## config.mk

```make
export PLATFORM = asap7
export DESIGN_NAME = fetch_buffer_flat
export DESIGN_NICKNAME = d
export VERILOG_FILES = /design/src/rtl/scc_pkg.sv /design/src/rtl/fetch_buffer_if.sv /design/src/rtl/fetch_buffer_fifo.sv /design/src/rtl/fetch_buffer.sv /design/src/flat_wrapper.sv
export SDC_FILE = /design/constraint.sdc
export NUM_CORES = 1
export LEC_CHECK = 0
export ABC_AREA = 1
export BUFFER_PORTS_ARGS = -buffer_cell BUFx3_ASAP7_75t_R
export CORE_MARGIN = 1
export CORE_UTILIZATION = 50
export CORNER = WC
export CTS_BUF_LIST = BUFx4_ASAP7_75t_R BUFx8_ASAP7_75t_R BUFx16f_ASAP7_75t_R
export CTS_CLUSTER_SIZE = 16
export DETAILED_ROUTE_END_ITERATION = 6
export GPL_TIMING_DRIVEN = 0
export PLACE_DENSITY = 0.74
export SLEW_MARGIN = 20
export SYNTH_ARGS = -nofsm -noshare
export SYNTH_HDL_FRONTEND = slang
export SYNTH_HIERARCHICAL = 1
export SYNTH_MINIMUM_KEEP_SIZE = 0
export SYNTH_SLANG_ARGS = --single-unit
```

## constraint.sdc

```tcl
# times in ps, capacitances in fF
create_clock -name clk -period 920 [get_ports clk]
set_clock_uncertainty 10 [all_clocks]
set_input_delay 46 -clock clk [delete_from_list [all_inputs] [get_ports clk]]
set_output_delay 46 -clock clk [all_outputs]
set_load 1 [all_outputs]
```

## src/rtl/scc_pkg.sv

```systemverilog
// Shared fetch-path definitions: address/instruction widths, reset PC,
// sequential fetch stride and the FIFO entry layout.
package scc_pkg;

    localparam int SCC_ADDR_W  = 32;
    localparam int SCC_INSTR_W = 32;

    localparam logic [SCC_ADDR_W-1:0] SCC_RESET_PC  = 32'h0000_0000;
    localparam logic [SCC_ADDR_W-1:0] SCC_ADDR_STEP = 32'd4;

    typedef struct packed {
        logic [SCC_ADDR_W-1:0]  pc;
        logic [SCC_INSTR_W-1:0] instr;
    } fetch_entry_t;

endpackage

```

## src/rtl/fetch_buffer_if.sv

```systemverilog
// Bundles the instruction-memory port, the IF-stage handshake and the redirect
// request; master is the fetch buffer side, slave is the memory/IF side.
interface fetch_buffer_if;
    import scc_pkg::*;

    logic [SCC_ADDR_W-1:0]  in_mem_addr;
    logic                   in_mem_en;
    logic [SCC_INSTR_W-1:0] in_mem;
    logic                   instr_valid;
    logic                   instr_ready;
    logic [SCC_INSTR_W-1:0] instruction;
    logic [SCC_ADDR_W-1:0]  instr_pc;
    logic                   redirect;
    logic [SCC_ADDR_W-1:0]  redirect_pc;

    modport master (
        output in_mem_addr, in_mem_en, instr_valid, instruction, instr_pc,
        input  in_mem, instr_ready, redirect, redirect_pc
    );

    modport slave (
        input  in_mem_addr, in_mem_en, instr_valid, instruction, instr_pc,
        output in_mem, instr_ready, redirect, redirect_pc
    );

endinterface

```

## src/rtl/fetch_buffer_fifo.sv

```systemverilog
// DEPTH-entry synchronous FIFO of {pc, instr} entries; flush (and reset) take
// priority over push and pop. The head reads as zero whenever the FIFO is empty.
module fetch_fifo
    import scc_pkg::*;
#(
    parameter int DEPTH = 4
) (
    input  logic                     clk,
    input  logic                     reset,
    input  logic                     flush,
    input  logic                     push,
    input  fetch_entry_t             push_data,
    input  logic                     pop,
    output fetch_entry_t             head,
    output logic [$clog2(DEPTH):0]   count
);

    localparam int PTR_W = $clog2(DEPTH);
    localparam int CNT_W = PTR_W + 1;

    fetch_entry_t       mem [DEPTH];
    logic [PTR_W-1:0]   rd_ptr;
    logic [PTR_W-1:0]   wr_ptr;
    logic               pop_en;
    logic               clear;

    assign clear  = reset || flush;
    assign pop_en = pop && (count != '0);

    // Pointers are log2(DEPTH) bits wide, so they wrap without explicit compare.
    always_ff @(posedge clk) begin
        if (clear) begin
            rd_ptr <= '0;
            wr_ptr <= '0;
            count  <= '0;
        end else begin
            if (push) begin
                wr_ptr <= wr_ptr + PTR_W'(1);
            end
            if (pop_en) begin
                rd_ptr <= rd_ptr + PTR_W'(1);
            end
            count <= count + CNT_W'(push) - CNT_W'(pop_en);
        end
    end

    always_ff @(posedge clk) begin
        if (push && !clear) begin
            mem[wr_ptr] <= push_data;
        end
    end

    assign head = (count != '0) ? mem[rd_ptr] : '0;

endmodule

```

## src/rtl/fetch_buffer.sv

```systemverilog
// Instruction prefetch buffer: issues sequential reads to a one-cycle-latency
// instruction memory and queues the returned words for the IF stage.
module fetch_buffer
    import scc_pkg::*;
#(
    parameter int                    DEPTH     = 4,
    parameter logic [SCC_ADDR_W-1:0] RESET_PC  = SCC_RESET_PC,
    parameter logic [SCC_ADDR_W-1:0] ADDR_STEP = SCC_ADDR_STEP
) (
    input  logic           clk,
    input  logic           reset,
    fetch_buffer_if.master bus
);

    localparam int CNT_W = $clog2(DEPTH) + 1;
    localparam int SUM_W = CNT_W + 1;

    logic [SCC_ADDR_W-1:0] fetch_pc;
    logic [SCC_ADDR_W-1:0] ret_pc;
    logic                  inflight;
    logic [CNT_W-1:0]      count;
    logic [SUM_W-1:0]      credit_used;
    logic                  deq;
    logic                  issue;
    fetch_entry_t          head;
    fetch_entry_t          ret_entry;

    assign deq = bus.instr_valid && bus.instr_ready;

    // A slot is reserved for every in-flight read, so a returning word always fits.
    assign credit_used = {1'b0, count} + SUM_W'(inflight) - SUM_W'(deq);
    assign issue       = !reset && !bus.redirect && (credit_used < SUM_W'(DEPTH));

    assign bus.in_mem_en   = issue;
    assign bus.in_mem_addr = fetch_pc;

    always_ff @(posedge clk) begin
        if (reset) begin
            fetch_pc <= RESET_PC;
            ret_pc   <= '0;
            inflight <= 1'b0;
        end else if (bus.redirect) begin
            fetch_pc <= bus.redirect_pc;
            inflight <= 1'b0;
        end else begin
            inflight <= issue;
            if (issue) begin
                fetch_pc <= fetch_pc + ADDR_STEP;
                ret_pc   <= fetch_pc;
            end
        end
    end

    assign ret_entry = {ret_pc, bus.in_mem};

    fetch_fifo #(
        .DEPTH (DEPTH)
    ) u_fifo (
        .clk       (clk),
        .reset     (reset),
        .flush     (bus.redirect),
        .push      (inflight && !bus.redirect),
        .push_data (ret_entry),
        .pop       (deq && !bus.redirect),
        .head      (head),
        .count     (count)
    );

    assign bus.instr_valid = !reset && (count != '0);
    assign bus.instruction = head.instr;
    assign bus.instr_pc    = head.pc;

endmodule

```

## src/flat_wrapper.sv

```systemverilog
// flat-port wrapper written by rule: the top's interface ports become plain ports
module fetch_buffer_flat import scc_pkg::*;
#(
    parameter int                    DEPTH     = 4,
    parameter logic [SCC_ADDR_W-1:0] RESET_PC  = SCC_RESET_PC,
    parameter logic [SCC_ADDR_W-1:0] ADDR_STEP = SCC_ADDR_STEP
)
  (clk, reset, bus_in_mem_addr, bus_in_mem_en, bus_instr_valid, bus_instruction, bus_instr_pc, bus_in_mem, bus_instr_ready, bus_redirect, bus_redirect_pc);
  fetch_buffer_if bus_i ();
  input  logic clk;
  input  logic reset;
  output wire logic [$bits(bus_i.in_mem_addr)-1:0] bus_in_mem_addr;
  output wire logic [$bits(bus_i.in_mem_en)-1:0] bus_in_mem_en;
  output wire logic [$bits(bus_i.instr_valid)-1:0] bus_instr_valid;
  output wire logic [$bits(bus_i.instruction)-1:0] bus_instruction;
  output wire logic [$bits(bus_i.instr_pc)-1:0] bus_instr_pc;
  input wire logic [$bits(bus_i.in_mem)-1:0] bus_in_mem;
  input wire logic [$bits(bus_i.instr_ready)-1:0] bus_instr_ready;
  input wire logic [$bits(bus_i.redirect)-1:0] bus_redirect;
  input wire logic [$bits(bus_i.redirect_pc)-1:0] bus_redirect_pc;
  assign bus_in_mem_addr = bus_i.in_mem_addr;
  assign bus_in_mem_en = bus_i.in_mem_en;
  assign bus_instr_valid = bus_i.instr_valid;
  assign bus_instruction = bus_i.instruction;
  assign bus_instr_pc = bus_i.instr_pc;
  assign bus_i.in_mem = bus_in_mem;
  assign bus_i.instr_ready = bus_instr_ready;
  assign bus_i.redirect = bus_redirect;
  assign bus_i.redirect_pc = bus_redirect_pc;
  fetch_buffer #(.DEPTH(DEPTH), .RESET_PC(RESET_PC), .ADDR_STEP(ADDR_STEP)) u_core (.clk(clk), .reset(reset), .bus(bus_i));
endmodule
```

Word level (Yosys, flattened, before mapping). Memories as Yosys holds them, arrays and structs flattened. A register that Yosys moved wholly into a read port is not among the register bits. Cells that the tools add are included.

Bits in writable memories: 256. Output and inout bits: 98. Logic and storage cells: 39. Bits in latches: 0. Memory bits (read-only): 0. Memories: 1. Register bits after elaboration: 72. Bits of input ports: 68.

$add $sub $neg: 7. Multipliers: 0. Bitwise logic cells: 1. Order comparisons: 1. Shift-type cells: 0. Div/mod/pow operators: 0. Reductions and logical operators: 16. Eq/ne operators: 0. Multiplexer cells: 7.

Memories: u_core.u_fifo.mem (depth 4, width 64, rd ports 1, clocked after memory_dff 1, write ports 1, RTL line fetch_buffer_fifo.sv:21) `fetch_entry_t mem [DEPTH];`.

Operators with widths (count): $mux 32 (2); $mux 64 (1); $add 32x3->32 const B (1); $logic_and 1x1->1 (8); $add 2x1->2 const B (2); $add 3x1->4 (1); $lt 4x3->1 const B (1); $mux 2 (2); $sub 4x1->4 (1); $add 3x1->3 (1); $logic_not 1->1 (3); $reduce_bool 3->1 (1); $sub 3x1->3 (1); $mux 1 (2); $reduce_and 2->1 (1); $reduce_bool 2->1 (1); $reduce_or 2->1 (1); $logic_or 1x1->1 (1); $not 1->1 (1).

Depth between registers and ports, before layout. Gate-level depths: netlist (run 1).

Word-level depth: 8. Depth in mapped cells: 11. Gate-level depth less buffers: 11.

By module. Netlist (run 1), hierarchy kept.

By module, submodules not included: fetch_fifo (cells an instance 1249, times used 1, area an instance 172.029 sq um); fetch_buffer (cells an instance 442, times used 1, area an instance 53.946 sq um).

Worst setup path after synthesis (run 1). Ideal clock, no wire load.

Path kind: reg-to-reg. Start: register u_core.u_fifo.count[0]. End: register u_core.u_fifo.count[1]. Period minus slack after synthesis: 529.2 ps. Data arrival time: 489.2 ps. Stages on the path, launching flop included: 11. Path slack: 390.8 ps. Setup time: 30.0 ps. Required time: 880.0 ps. Cell sequence: DFFHQNx1 INVx1 NOR2x1 AOI21x1 NAND2x1 NOR2x1 OAI21x1 NOR2x1 INVx1 FAx1 NOR2x1.

Cells in the longest elaborated chain, start to end: 6. Elaborated cells between the ends (all ways): 7. Those cells by class: add/sub: 2; reduce/logical: 5.

Ends and longest elaborated chain: start: declaration (RTL line fetch_buffer_fifo.sv:15) `output logic [$clog2(DEPTH):0] count`; start signal: assignment (RTL line fetch_buffer_fifo.sv:43) `count <= count + CNT_W'(push) - CNT_W'(pop_en);`; $reduce_bool 3->1 (RTL line fetch_buffer.sv:69) `assign bus.instr_valid = !reset && (count != '0);`; $logic_and 1x1->1 (RTL line fetch_buffer.sv:69); net bus_instr_valid (RTL line flat_wrapper.sv:14) `output wire logic [$bits(bus_i.instr_valid)-1:0] bus_instr_valid;`; $logic_and 1x1->1 (RTL line fetch_buffer.sv:28) `assign deq = bus.instr_valid && bus.instr_ready;`; $logic_and 1x1->1 (RTL line fetch_buffer.sv:64) `.pop (deq && !bus.redirect),`; $logic_and 1x1->1 (RTL line fetch_buffer_fifo.sv:28) `assign pop_en = pop && (count != '0);`; $sub 3x1->3 (RTL line fetch_buffer_fifo.sv:43).

The timed path passes the listed nets, and every way through them passes these cells. A chain may end at the register's enable or synchronous reset.

Final worst setup path (run 1).
Start: register u_core.u_fifo.count[0]. End: output bus_in_mem_en.

Cells in the longest elaborated chain, start to end: 6. Elaborated cells between the ends (all ways): 7. Those cells by class: add/sub: 2; order compare: 1; reduce/logical: 4.

Ends and longest elaborated chain: branches (longest 3 deep; another with $add 3x1->4); $sub 4x1->4 * (RTL line fetch_buffer.sv:31) `assign credit_used = {1'b0, count} + SUM_W'(inflight) - SUM_W'(deq);`; $lt 4x3->1 * (RTL line fetch_buffer.sv:32) `assign issue = !reset && !bus.redirect && (credit_used < SUM_W'(DEPTH));`; $logic_and 1x1->1 * (RTL line fetch_buffer.sv:32); end: declaration (RTL line flat_wrapper.sv:13) `output wire logic [$bits(bus_i.in_mem_en)-1:0] bus_in_mem_en;`.

Every way passes the cells marked *.

==> results of run 1 <==
==> routing by layer <==
metal / part of all wire [%] / wire (um) / vias up / GRT usage, %
M7: 0 / 0 / - / 0
M6: 0 / 0 / 0 / 0
M5: 2.5 / 126 / 2 / 2.34
M4: 10 / 507 / 136 / 2.91
M3: 49 / 2490 / 896 / 23.5
M2: 39 / 1960 / 8948 / 26.7
M1: - / - / 6583 / -
==> worst max path at each step <==
stage | startpoint | to | depth (start not counted)
after floorplan | u_core/u_fifo/count[0]$_SDFF_PP0_ | u_core/u_fifo/count[1]$_SDFF_PP0_ | 10
after global placement | u_core/u_fifo/count[0]$_SDFF_PP0_ | u_core/u_fifo/count[1]$_SDFF_PP0_ | 10
after detailed placement | u_core/u_fifo/count[0]$_SDFF_PP0_ | u_core/u_fifo/count[1]$_SDFF_PP0_ | 10
after CTS | u_core/u_fifo/count[0]$_SDFF_PP0_ | bus_in_mem_en | 9
after global routing | u_core/u_fifo/count[0]$_SDFF_PP0_ | bus_in_mem_en | 9
final | u_core/u_fifo/count[0]$_SDFF_PP0_ | bus_in_mem_en | 9
==> state kept, by name (all words and copies together), names as in the netlist, named ones only <==
name,flops
u_core/bus.in_mem_addr,32
u_core/inflight,1
u_core/ret_pc,32
u_core/u_fifo/count,3
u_core/u_fifo/mem,256
u_core/u_fifo/rd_ptr,2
u_core/u_fifo/wr_ptr,2
==> report_power, final <==
| group | switching, uW | total, uW | leakage [uW] | internal, uW |
|---|---|---|---|---|
| combinational | 49.5 | 113 | 2.51 | 61.4 |
| clock | 117 | 287 | 0.197 | 170 |
| sequential | 19.6 | 398 | 1.05 | 377 |
==> cell usage after synthesis (5+ instances only) <==
cell and number:
OAI21x1 34, NOR2x1 250, OA21x2 86, AND2x2 18, AOI21x1 286, BUFx3 27
AO21x1 278, AO22x1 32, INVx1 84, NAND2x2 7, BUFx6f 14, AND3x1 5
NAND3x1 7, XOR2x2 14, NAND2x1 116, INVx2 6, BUFx2 76, DFFHQNx1 330
NOR3x1 5
==> through the flow <==
stage | cells | setup WS (ps)
after global routing | 2340 | 184
after global placement | 2012 | 347
after detailed placement | 2012 | 338
final | 2340 | 224
after CTS | 2338 | 215
after floorplan | 1691 | 391
==> logic make-up (layout without fill, tap and decap cells) <==
family	count (synthesis)	count (layout)	synth area share, %
DFF	330	330	42.6
buffers and inverters	213	706	6.54
and+or+nand+nor	415	415	16.6
adders and majority gates	1	1	0.0903
xor gates and xnor gates	15	15	1.06
AOI/OAI and AO/OA	717	717	33.1
==> final cells by class <==
type | count | area share (%)
well taps | 156 | 1.66
clock inverters | 5 | 0.112
plain buffers | 122 | 3.89
repair buffers | 420 | 12.0
clock buffers | 68 | 3.83
inverters | 91 | 1.50
flip-flops and latches | 330 | 35.1
multi-input cells | 1148 | 41.9
==> worst max-delay path: cells and delay by family, from the launching register on <==
family	cells	cell delay, ps
buf+inv	4	190
compound gates	2	89
simple gates	3	111
flops	1	99
==> impl_results.md, run 1 <==
- Status: complete, no violations
- Cells along the critical path: INVx1 -> NOR2x1 -> AOI21x1 -> NAND2x1 -> OAI21x1 -> NAND2x2 -> INVx2 -> BUFx2 -> BUFx3
- PnR Total Power: 798 uW
- Placer Congestion: 0.559
- Worst Hold Class: in2reg
- Reg2Reg Depth: 12
- Pin count of the biggest net entering global routing: 12
- Final core utilization: 61.4%
- Ranking of synthesized cells by area: DFFHQNx1, AOI21x1, AO21x1
- Antenna-violating nets left: 0
- Placed instance area: 245 um^2
- Async SR Flop Fraction: 0%
- WHS: 9.19 ps
- Starting Density: 50.6%
- Area Overhead vs Synth: 21.4%
- Worst R2R Start: u_core/u_fifo/count[0]$_SDFF_PP0_
- Setup-failing EPs final: 0
- Critical path capture point type: primary output
- Antenna fix cells: 0
- Endpoints failing hold: 0
- CTS tree: done
- Syn nets: 1,760
- Worst Path Max Fanout: 10
- First-pass GRT wire length: 7970 um
- Hold Path End: u_core/u_fifo/mem[2][6]$_DFFE_PP_
- Max Cap Viol: 0
- Cell Area, Synth: 226 um^2
- Final wirelength: 5090 um
- Final period util: 75.7%
- Req. time, crit path: 864 ps
- Crit Path Category: reg2out
- Hold path start: bus_in_mem[6]
- Leading area contributor after synthesis: DFFHQNx1
- Highest-count cells in the layout ignoring fill and taps: BUFx2, DFFHQNx1, AOI21x1
- Share of layout cells above drive strength 1: 34.4%
- F_max: 1440 MHz
- Reg-to-reg critical path endpoint: u_core/bus.in_mem_addr[23]$_SDFFE_PP0P_
- Min Tclk post-route: 696 ps
- P per Cell Area: 2910 nW/um^2
- Worst Path Arrival: 640 ps
- Maximum vdd drop: 1.77 mV
- Post-CTS setup buffers: 0
- Vias: 16.6k
- Slowest cell on crit path: DFFHQNx1
- Reg area: 96.2 um^2
- Seq/Total Area, Yosys: 42.6%
- CTS sink count: 330
- Slew margin rel.: 56.1%
- Port-buffer cells: 165
- CORE AREA: 447 um^2
- DRC: 0
- RSZ-0062 raised after global routing: no
- Fill count: 2,193
- Clk pin slew, worst setup/hold paths: 23 ps
- Avg Inst Size Synth: 0.134 um^2
- Crit start category: flop
- Cts bufs inserted: 41
- Die W: 23.3 um
- Die Ht: 23.3 um
- Worst reg2reg setup slack: 310 ps
- Main flop type after synthesis: DFFHQNx1
- Pleak: 3.76 uW
- CTS H-tree depth: 2
- GRT Util Overall: 11.4%
- DP HPWL: 3640 um
- Synth top area share: 42.6%
- Most common cell after layout, fill and taps aside: BUFx2
- Worst hold path stage count: 6
- Die outline area: 541 um^2
- Final Cell Area: 274 um^2
- Clk root buf: BUFx4
- Synth unique cells: 27
- Row count: 78
- # IOs: 166
- DR pass1 iterations: 4
- Max-slew violations: 0
- 1st-iter DRT viols: 181
- Grt total ovfl: 0
- CTS max path bufs: 3
- Multi-input logic area: 115 um^2
- Vias in the first global route: 15.6k
- Ys Warns: 34
- Final TNS setup: 0 ps
- CP max stage delay: 99 ps
- Worst slew pin tran: 141 ps
- Drt via density: 7.08
- Synth Register Bits: 330
- Worst skew pair latency: 145 ps
- Cts hold-fix bufs: 253
- Post-CTS sizing: 0
- Final net count: 2,223
- DR WL/cell: 2.17 um
- Post-Syn Instances: 1,691
Note: power is estimated with default switching activity, not from simulation.
==> run 2, diff against run 1 <==
--- a/config.mk
+++ b/config.mk
@@ -14,7 +14,7 @@
 export CTS_CLUSTER_SIZE = 16
 export DETAILED_ROUTE_END_ITERATION = 6
 export GPL_TIMING_DRIVEN = 0
-export PLACE_DENSITY = 0.74
+export PLACE_DENSITY = 0.76
 export SLEW_MARGIN = 20
 export SYNTH_ARGS = -nofsm -noshare
 export SYNTH_HDL_FRONTEND = slang
==> constraint.sdc (replaced) <==
# times in ps, capacitances in fF
create_clock -name clk -period 560 [get_ports clk]
set_clock_uncertainty 10 [all_clocks]
set_input_delay 28 -clock clk [delete_from_list [all_inputs] [get_ports clk]]
set_output_delay 28 -clock clk [all_outputs]
set_load 1 [all_outputs]
==> impl_results.md, run 2 (synthesis results as in run 1) <==
- Pint: 1020 uW (was 608 uW)
- Final TNS setup: 0 ps (unchanged)
- Share of layout cells above drive strength 1: 36.9% (was 34.4%)
- Slew margin rel.: 60.7% (was 56.1%)
- Clk root buf: BUFx4 (unchanged)
- Fill count: 2,130 (was 2,193)
- Vias: 17.0k (was 16.6k)
- Die Ht: 23.3 um (unchanged)
- Drt via density: 7.00 (was 7.08)
- P_sw: 308 uW (was 186 uW)
- DR WL M4: 474 um (was 507 um)
- Routed wl M3: 2610 um (was 2490 um)
- Antenna-violating nets left: 0 (unchanged)
- Reg area: 96.2 um^2 (unchanged)
- Most common cell after layout, fill and taps aside: BUFx2 (unchanged)
- Final Non-Filler Cells: 2,424 (was 2,340)
- Setup-failing EPs final: 0 (unchanged)
- WHS: 15.2 ps (was 9.19 ps)
- Final period util: 97.5%
- Vias in the first global route: 15.9k (was 15.6k)
- CTS tree: done (unchanged)
- Port-buffer cells: 165 (unchanged)
- DR pass1 iterations: 4 (unchanged)
- Max Cap Viol: 0 (unchanged)
- F_max: 1830 MHz
- DRC: 0 (unchanged)
- Max-slew violations: 0 (unchanged)
- Cts bufs inserted: 42 (was 41)
- Maximum vdd drop: 2.54 mV (was 1.77 mV)
- Starting Density: 50.6% (unchanged)
- Status: complete, no violations (unchanged)
- DP HPWL: 3640 um (about the same)
- P per Cell Area: 4730 nW/um^2 (was 2910 nW/um^2)
- DR WL/cell: 2.15 um (was 2.17 um)
- Die W: 23.3 um (unchanged)
- Req. time, crit path: 678 ps (was 864 ps)
- CTS max path bufs: 3 (unchanged)
- Worst reg2reg setup slack: 14 ps (was 310 ps)
- Pleak: 3.89 uW (was 3.76 uW)
- First-pass GRT wire length: 8100 um (was 7970 um)
- Area Overhead vs Synth: 24.7% (was 21.4%)
- Seq pwr share: 49.0% (was 49.9%)
- Final core utilization: 63.0% (was 61.4%)
- Number of flip-flops in the largest register: 256 (unchanged)
- Endpoints failing hold: 0 (unchanged)
- CORE AREA: 447 um^2 (unchanged)
- GRT Util Overall: 11.6% (was 11.4%)
- Pin count of the biggest net entering global routing: 17 (was 12)
- Clock Power Share: 36.5% (was 35.9%)
- Min Tclk post-route: 546 ps
- Worst Hold Class: in2reg (unchanged)
- Worst slew pin tran: 126 ps (was 141 ps)
- Crit Path Category: reg2reg (was reg2out)
- Comb pwr share: 14.5% (was 14.2%)
- Clk pin slew, worst setup/hold paths: 24 ps (was 23 ps)
- Placer Congestion: 0.566 (was 0.559)
- Final net count: 2,311 (was 2,223)
- M2 WL: 2010 um (was 1960 um)
- Grt total ovfl: 0 (unchanged)
- # IOs: 166 (unchanged)
- PnR Total Power: 1330 uW (was 798 uW)
- Row count: 78 (unchanged)
- Die outline area: 541 um^2 (unchanged)
- Biggest register: u_core/u_fifo/mem (unchanged)
- Crit start category: flop (unchanged)
- Final wirelength: 5210 um (was 5090 um)
- Highest-count cells in the layout ignoring fill and taps: BUFx2, DFFHQNx1, AOI21x1 (unchanged)
- Multi-input logic area: 115 um^2 (about the same)
- CTS H-tree depth: 2 (unchanged)
- Worst Path Max Fanout: 10 (unchanged)
- Critical path capture point type: flop (was primary output)
- Worst Path Arrival: 664 ps (was 640 ps)
- Worst skew pair latency: 149 ps (was 145 ps)
- CTS sink count: 330 (unchanged)
- Sw Share: 23.1% (was 23.3%)
- 1st-iter DRT viols: 315 (was 181)
- Antenna fix cells: 0 (unchanged)
- Placed cell count: 2,012 (unchanged)
[run 2: cell types whose count changed in the layout (fill, tap and decap cells not counted), sizes merged]
cell     delta
BUF        +88
CKINVDC     +1
INV         -5
[run 2: critical path: stages, from the launching register on]
cell and delay [ps]:
DFFHQNx1 84, INVx1 31, NOR2x1 31, AOI21x1 34, NAND2x1 30, OAI21x1 44, NAND2x2 39, NAND2x2 66
BUFx6f 57, OAI21x1 17, BUFx2 33, AOI21x1 17, BUFx2 28
[run 2: path summary, 6_finish.rpt]
path	start	end	cells past startpoint
worst max-delay path	u_core/u_fifo/count[1]$_SDFF_PP0_	u_core/bus.in_mem_addr[31]$_SDFFE_PP0P_	12
worst min-delay path	bus_redirect_pc[3]	u_core/bus.in_mem_addr[3]$_SDFFE_PP0P_	8
worst max register to register	u_core/u_fifo/count[1]$_SDFF_PP0_	u_core/bus.in_mem_addr[31]$_SDFFE_PP0P_	12
worst min register to register	u_core/u_fifo/mem[0][15]$_DFFE_PP_	u_core/u_fifo/mem[0][15]$_DFFE_PP_	1
[run 2: routing by layer]
layer	GRT usage (%)	vias to the layer above	part of all wire, %
M1	-	6754	-
M4	2.72	130	9.1
M7	0	-	0
M2	26.9	9172	39
M5	2.25	0	2.3
M6	0	0	0
M3	24.4	924	50
[run 2: power by group through the flow]
stage / Sequential, uW / Clock (uW) / Combinational, uW
4_1_cts: 653 / 489 / 190
2_1_floorplan: 666 / 0 / 122
3_5_place_dp: 670 / 0 / 160
6_report: 653 / 486 / 193
5_1_grt: 655 / 510 / 202
3_3_place_gp: 669 / 0 / 158
[run 2: timing repair]
action | CTS | global route
resized for setup | 13 | 10
hold buffers | 326 | 5
endpoints found under the hold margin | 180 | 5
pin swaps | 2 | 2
setup buffers | 5 | 7
endpoints found under the setup margin | 63 | 63
[run 2: layout make-up]
type | count | area share (%)
timing repair buffer | 508 | 14.0
buffer | 121 | 3.84
clock buffer | 69 | 3.92
inverter | 91 | 1.50
multi-input combinational | 1148 | 40.9
clock inverter | 1 | 0.114
tap | 156 | 1.61
sequential | 330 | 34.2
[run 2: through the flow]
step	setup WS [ps]	cell area [um^2]
after floorplan	30.8	226
after global placement	-12.6	245
after detailed placement	-23.0	245
after CTS	1.17	281
after global routing	-2.59	282
final	14.3	282
==> run 3, diff against run 2 <==
--- a/config.mk
+++ b/config.mk
@@ -7,7 +7,7 @@
 export LEC_CHECK = 0
 export ABC_AREA = 1
 export BUFFER_PORTS_ARGS = -buffer_cell BUFx3_ASAP7_75t_R
-export CORE_MARGIN = 1
+export CORE_MARGIN = 0.75
 export CORE_UTILIZATION = 50
 export CORNER = WC
 export CTS_BUF_LIST = BUFx4_ASAP7_75t_R BUFx8_ASAP7_75t_R BUFx16f_ASAP7_75t_R
@@ -15,7 +15,7 @@
 export DETAILED_ROUTE_END_ITERATION = 6
 export GPL_TIMING_DRIVEN = 0
 export PLACE_DENSITY = 0.76
-export SLEW_MARGIN = 20
+export SLEW_MARGIN = 15
 export SYNTH_ARGS = -nofsm -noshare
 export SYNTH_HDL_FRONTEND = slang
 export SYNTH_HIERARCHICAL = 1
==> impl_results.md, run 3 (synthesis results as in run 1) <==
- Final period util: 95.4% (was 97.5%)
- Antenna-violating nets left: 0 (unchanged)
- CTS max path bufs: 3 (unchanged)
- Starting Density: 50.6% (unchanged)
- Critical path capture point type: flop (unchanged)
- Crit Path Category: reg2reg (unchanged)
- Grt total ovfl: 0 (unchanged)
- Antenna fix cells: 0 (unchanged)
- Worst Path Arrival: 644 ps (was 664 ps)
- Crit start category: flop (unchanged)
- Maximum vdd drop: 2.56 mV (was 2.54 mV)
- Clk pin slew, worst setup/hold paths: 23 ps (was 24 ps)
- # IOs: 166 (unchanged)
- 1st-iter DRT viols: 233 (was 315)
- Worst slew pin tran: 126 ps (about the same)
- Die outline area: 518 um^2 (was 541 um^2)
- GRT Util Overall: 12.1% (was 11.6%)
- CTS H-tree depth: 2 (unchanged)
- DRC: 0 (unchanged)
- Max-slew violations: 0 (unchanged)
- Pin count of the biggest net entering global routing: 16 (was 17)
- Worst Hold Class: in2reg (unchanged)
- DP HPWL: 3580 um (was 3640 um)
- PnR Total Power: 1360 uW (was 1330 uW)
- Reg2Reg Depth: 12 (unchanged)
- Worst skew pair latency: 149 ps (about the same)
- Vias: 16.8k (was 17.0k)
- P per Cell Area: 4810 nW/um^2 (was 4730 nW/um^2)
- Area Overhead vs Synth: 24.9% (was 24.7%)
- Status: complete, no violations (unchanged)
- CTS sink count: 330 (unchanged)
- Cts bufs inserted: 42 (unchanged)
- WHS: 14.1 ps (was 15.2 ps)
- Endpoints failing hold: 0 (unchanged)
- Port-buffer cells: 165 (unchanged)
- First-pass GRT wire length: 8090 um (was 8100 um)
- Pleak: 3.90 uW (was 3.89 uW)
- RSZ-0062 raised after global routing: no
- Highest-count cells in the layout ignoring fill and taps: BUFx2, DFFHQNx1, AOI21x1 (unchanged)
- Die Ht: 22.8 um (was 23.3 um)
- Final wirelength: 5120 um (was 5210 um)
- Most common cell after layout, fill and taps aside: BUFx2 (unchanged)
- Worst hold path stage count: 7 (was 8)
- Share of layout cells above drive strength 1: 37.1% (was 36.9%)
- F_max: 1870 MHz (was 1830 MHz)
- Biggest register: u_core/u_fifo/mem (unchanged)
- Die W: 22.8 um (was 23.3 um)
- Max Cap Viol: 0 (unchanged)
- Slew margin rel.: 60.5% (was 60.7%)
- Setup-failing EPs final: 0 (unchanged)
- Number of flip-flops in the largest register: 256 (unchanged)
- Fill count: 2,120 (was 2,130)
- Worst Path Max Fanout: 15 (was 10)
- Req. time, crit path: 670 ps (was 678 ps)
- DR WL/cell: 2.11 um (was 2.15 um)
- CORE AREA: 447 um^2 (unchanged)
- Drt via density: 6.93 (was 7.00)
- DR pass1 iterations: 3 (was 4)
- Placer Congestion: 0.577 (was 0.566)
- Vias in the first global route: 15.9k (about the same)
- Final net count: 2,308 (was 2,311)
- Min Tclk post-route: 534 ps (was 546 ps)
- Clk root buf: BUFx4 (unchanged)
- CTS tree: done (unchanged)
- Row count: 78 (unchanged)
==> run 3: cell count changes in the layout (fill, tap and decap cells not counted), sizes merged <==
cell / before / now
BUF: 698 / 699
INV: 91 / 96
CKINVDC: 1 / 0
==> run 3: through the flow <==
stage          TNS [ps]  worst slack [ps]  instances  util [%]  area (um^2)
5_1_grt               0             0.749       2429      63.1          282
3_3_place_gp      -19.6             -12.2       2012      54.8          245
6_report              0              26.0       2429      63.1          282
4_1_cts               0              1.85       2420      62.9          281
3_5_place_dp      -47.9             -25.2       2012      54.8          245
2_1_floorplan         0              30.8       1691         -          226
==> run 3: power breakdown <==
part | leakage (uW) | total [uW] | internal, uW | switching [uW]
registers | 1.05 | 652 | 619 | 32.1
clock network | 0.221 | 510 | 311 | 198
logic | 2.63 | 194 | 108 | 83.5
total | 3.90 | 1360 | 1040 | 314
==> run 3: worst paths after layout <==
check / startpoint / slack, ps / to
setup / recovery: u_core/u_fifo/count[2]$_SDFF_PP0_ / 26 / u_core/bus.in_mem_addr[16]$_SDFFE_PP0P_
hold / removal: bus_in_mem[16] / 14 / u_core/u_fifo/mem[2][16]$_DFFE_PP_
setup reg to reg: u_core/u_fifo/count[2]$_SDFF_PP0_ / 26 / u_core/bus.in_mem_addr[16]$_SDFFE_PP0P_
hold reg to reg: u_core/u_fifo/mem[1][29]$_DFFE_PP_ / 67 / u_core/u_fifo/mem[1][29]$_DFFE_PP_
==> run 3: layout make-up <==
class,count,area [um^2],share of cell area (%)
Inverter,91,4.20,1.49
Sequential cell,330,96.2,34.1
Clock inverter,5,0.306,0.109
Buffer,121,10.9,3.86
Multi-Input combinational cell,1148,115,40.8
Timing Repair Buffer,505,39.2,13.9
Clock buffer,73,11.7,4.14
Tap cell,156,4.55,1.61
==> run 3: worst max-delay path: stages, from the launching register on <==
cell and delay (ps):
DFFHQNx1 84, INVx1 17, INVx1 32, AOI21x1 35, NAND2x1 36, OAI21x1 33
NAND2x2 41, INVx4 19, BUFx3 46, BUFx2 61, AO21x1 42, BUFx2 30
AOI21x1 17
==> run 3: repair_timing <==
action                                  CTS  global route
gates resized for setup                  14            11
hold buffers                            325             5
pin swaps                                 1             1
endpoints found under the hold margin   172             5
setup buffers                             6             4
endpoints found under the setup margin   66            66
==> run 3: per-layer routing <==
metal	wire (um)	GRT usage [%]
M4	465	2.93
M5	116	2.16
M3	2550	25.4
M7	0	0
M6	0	0
M2	1990	28.3
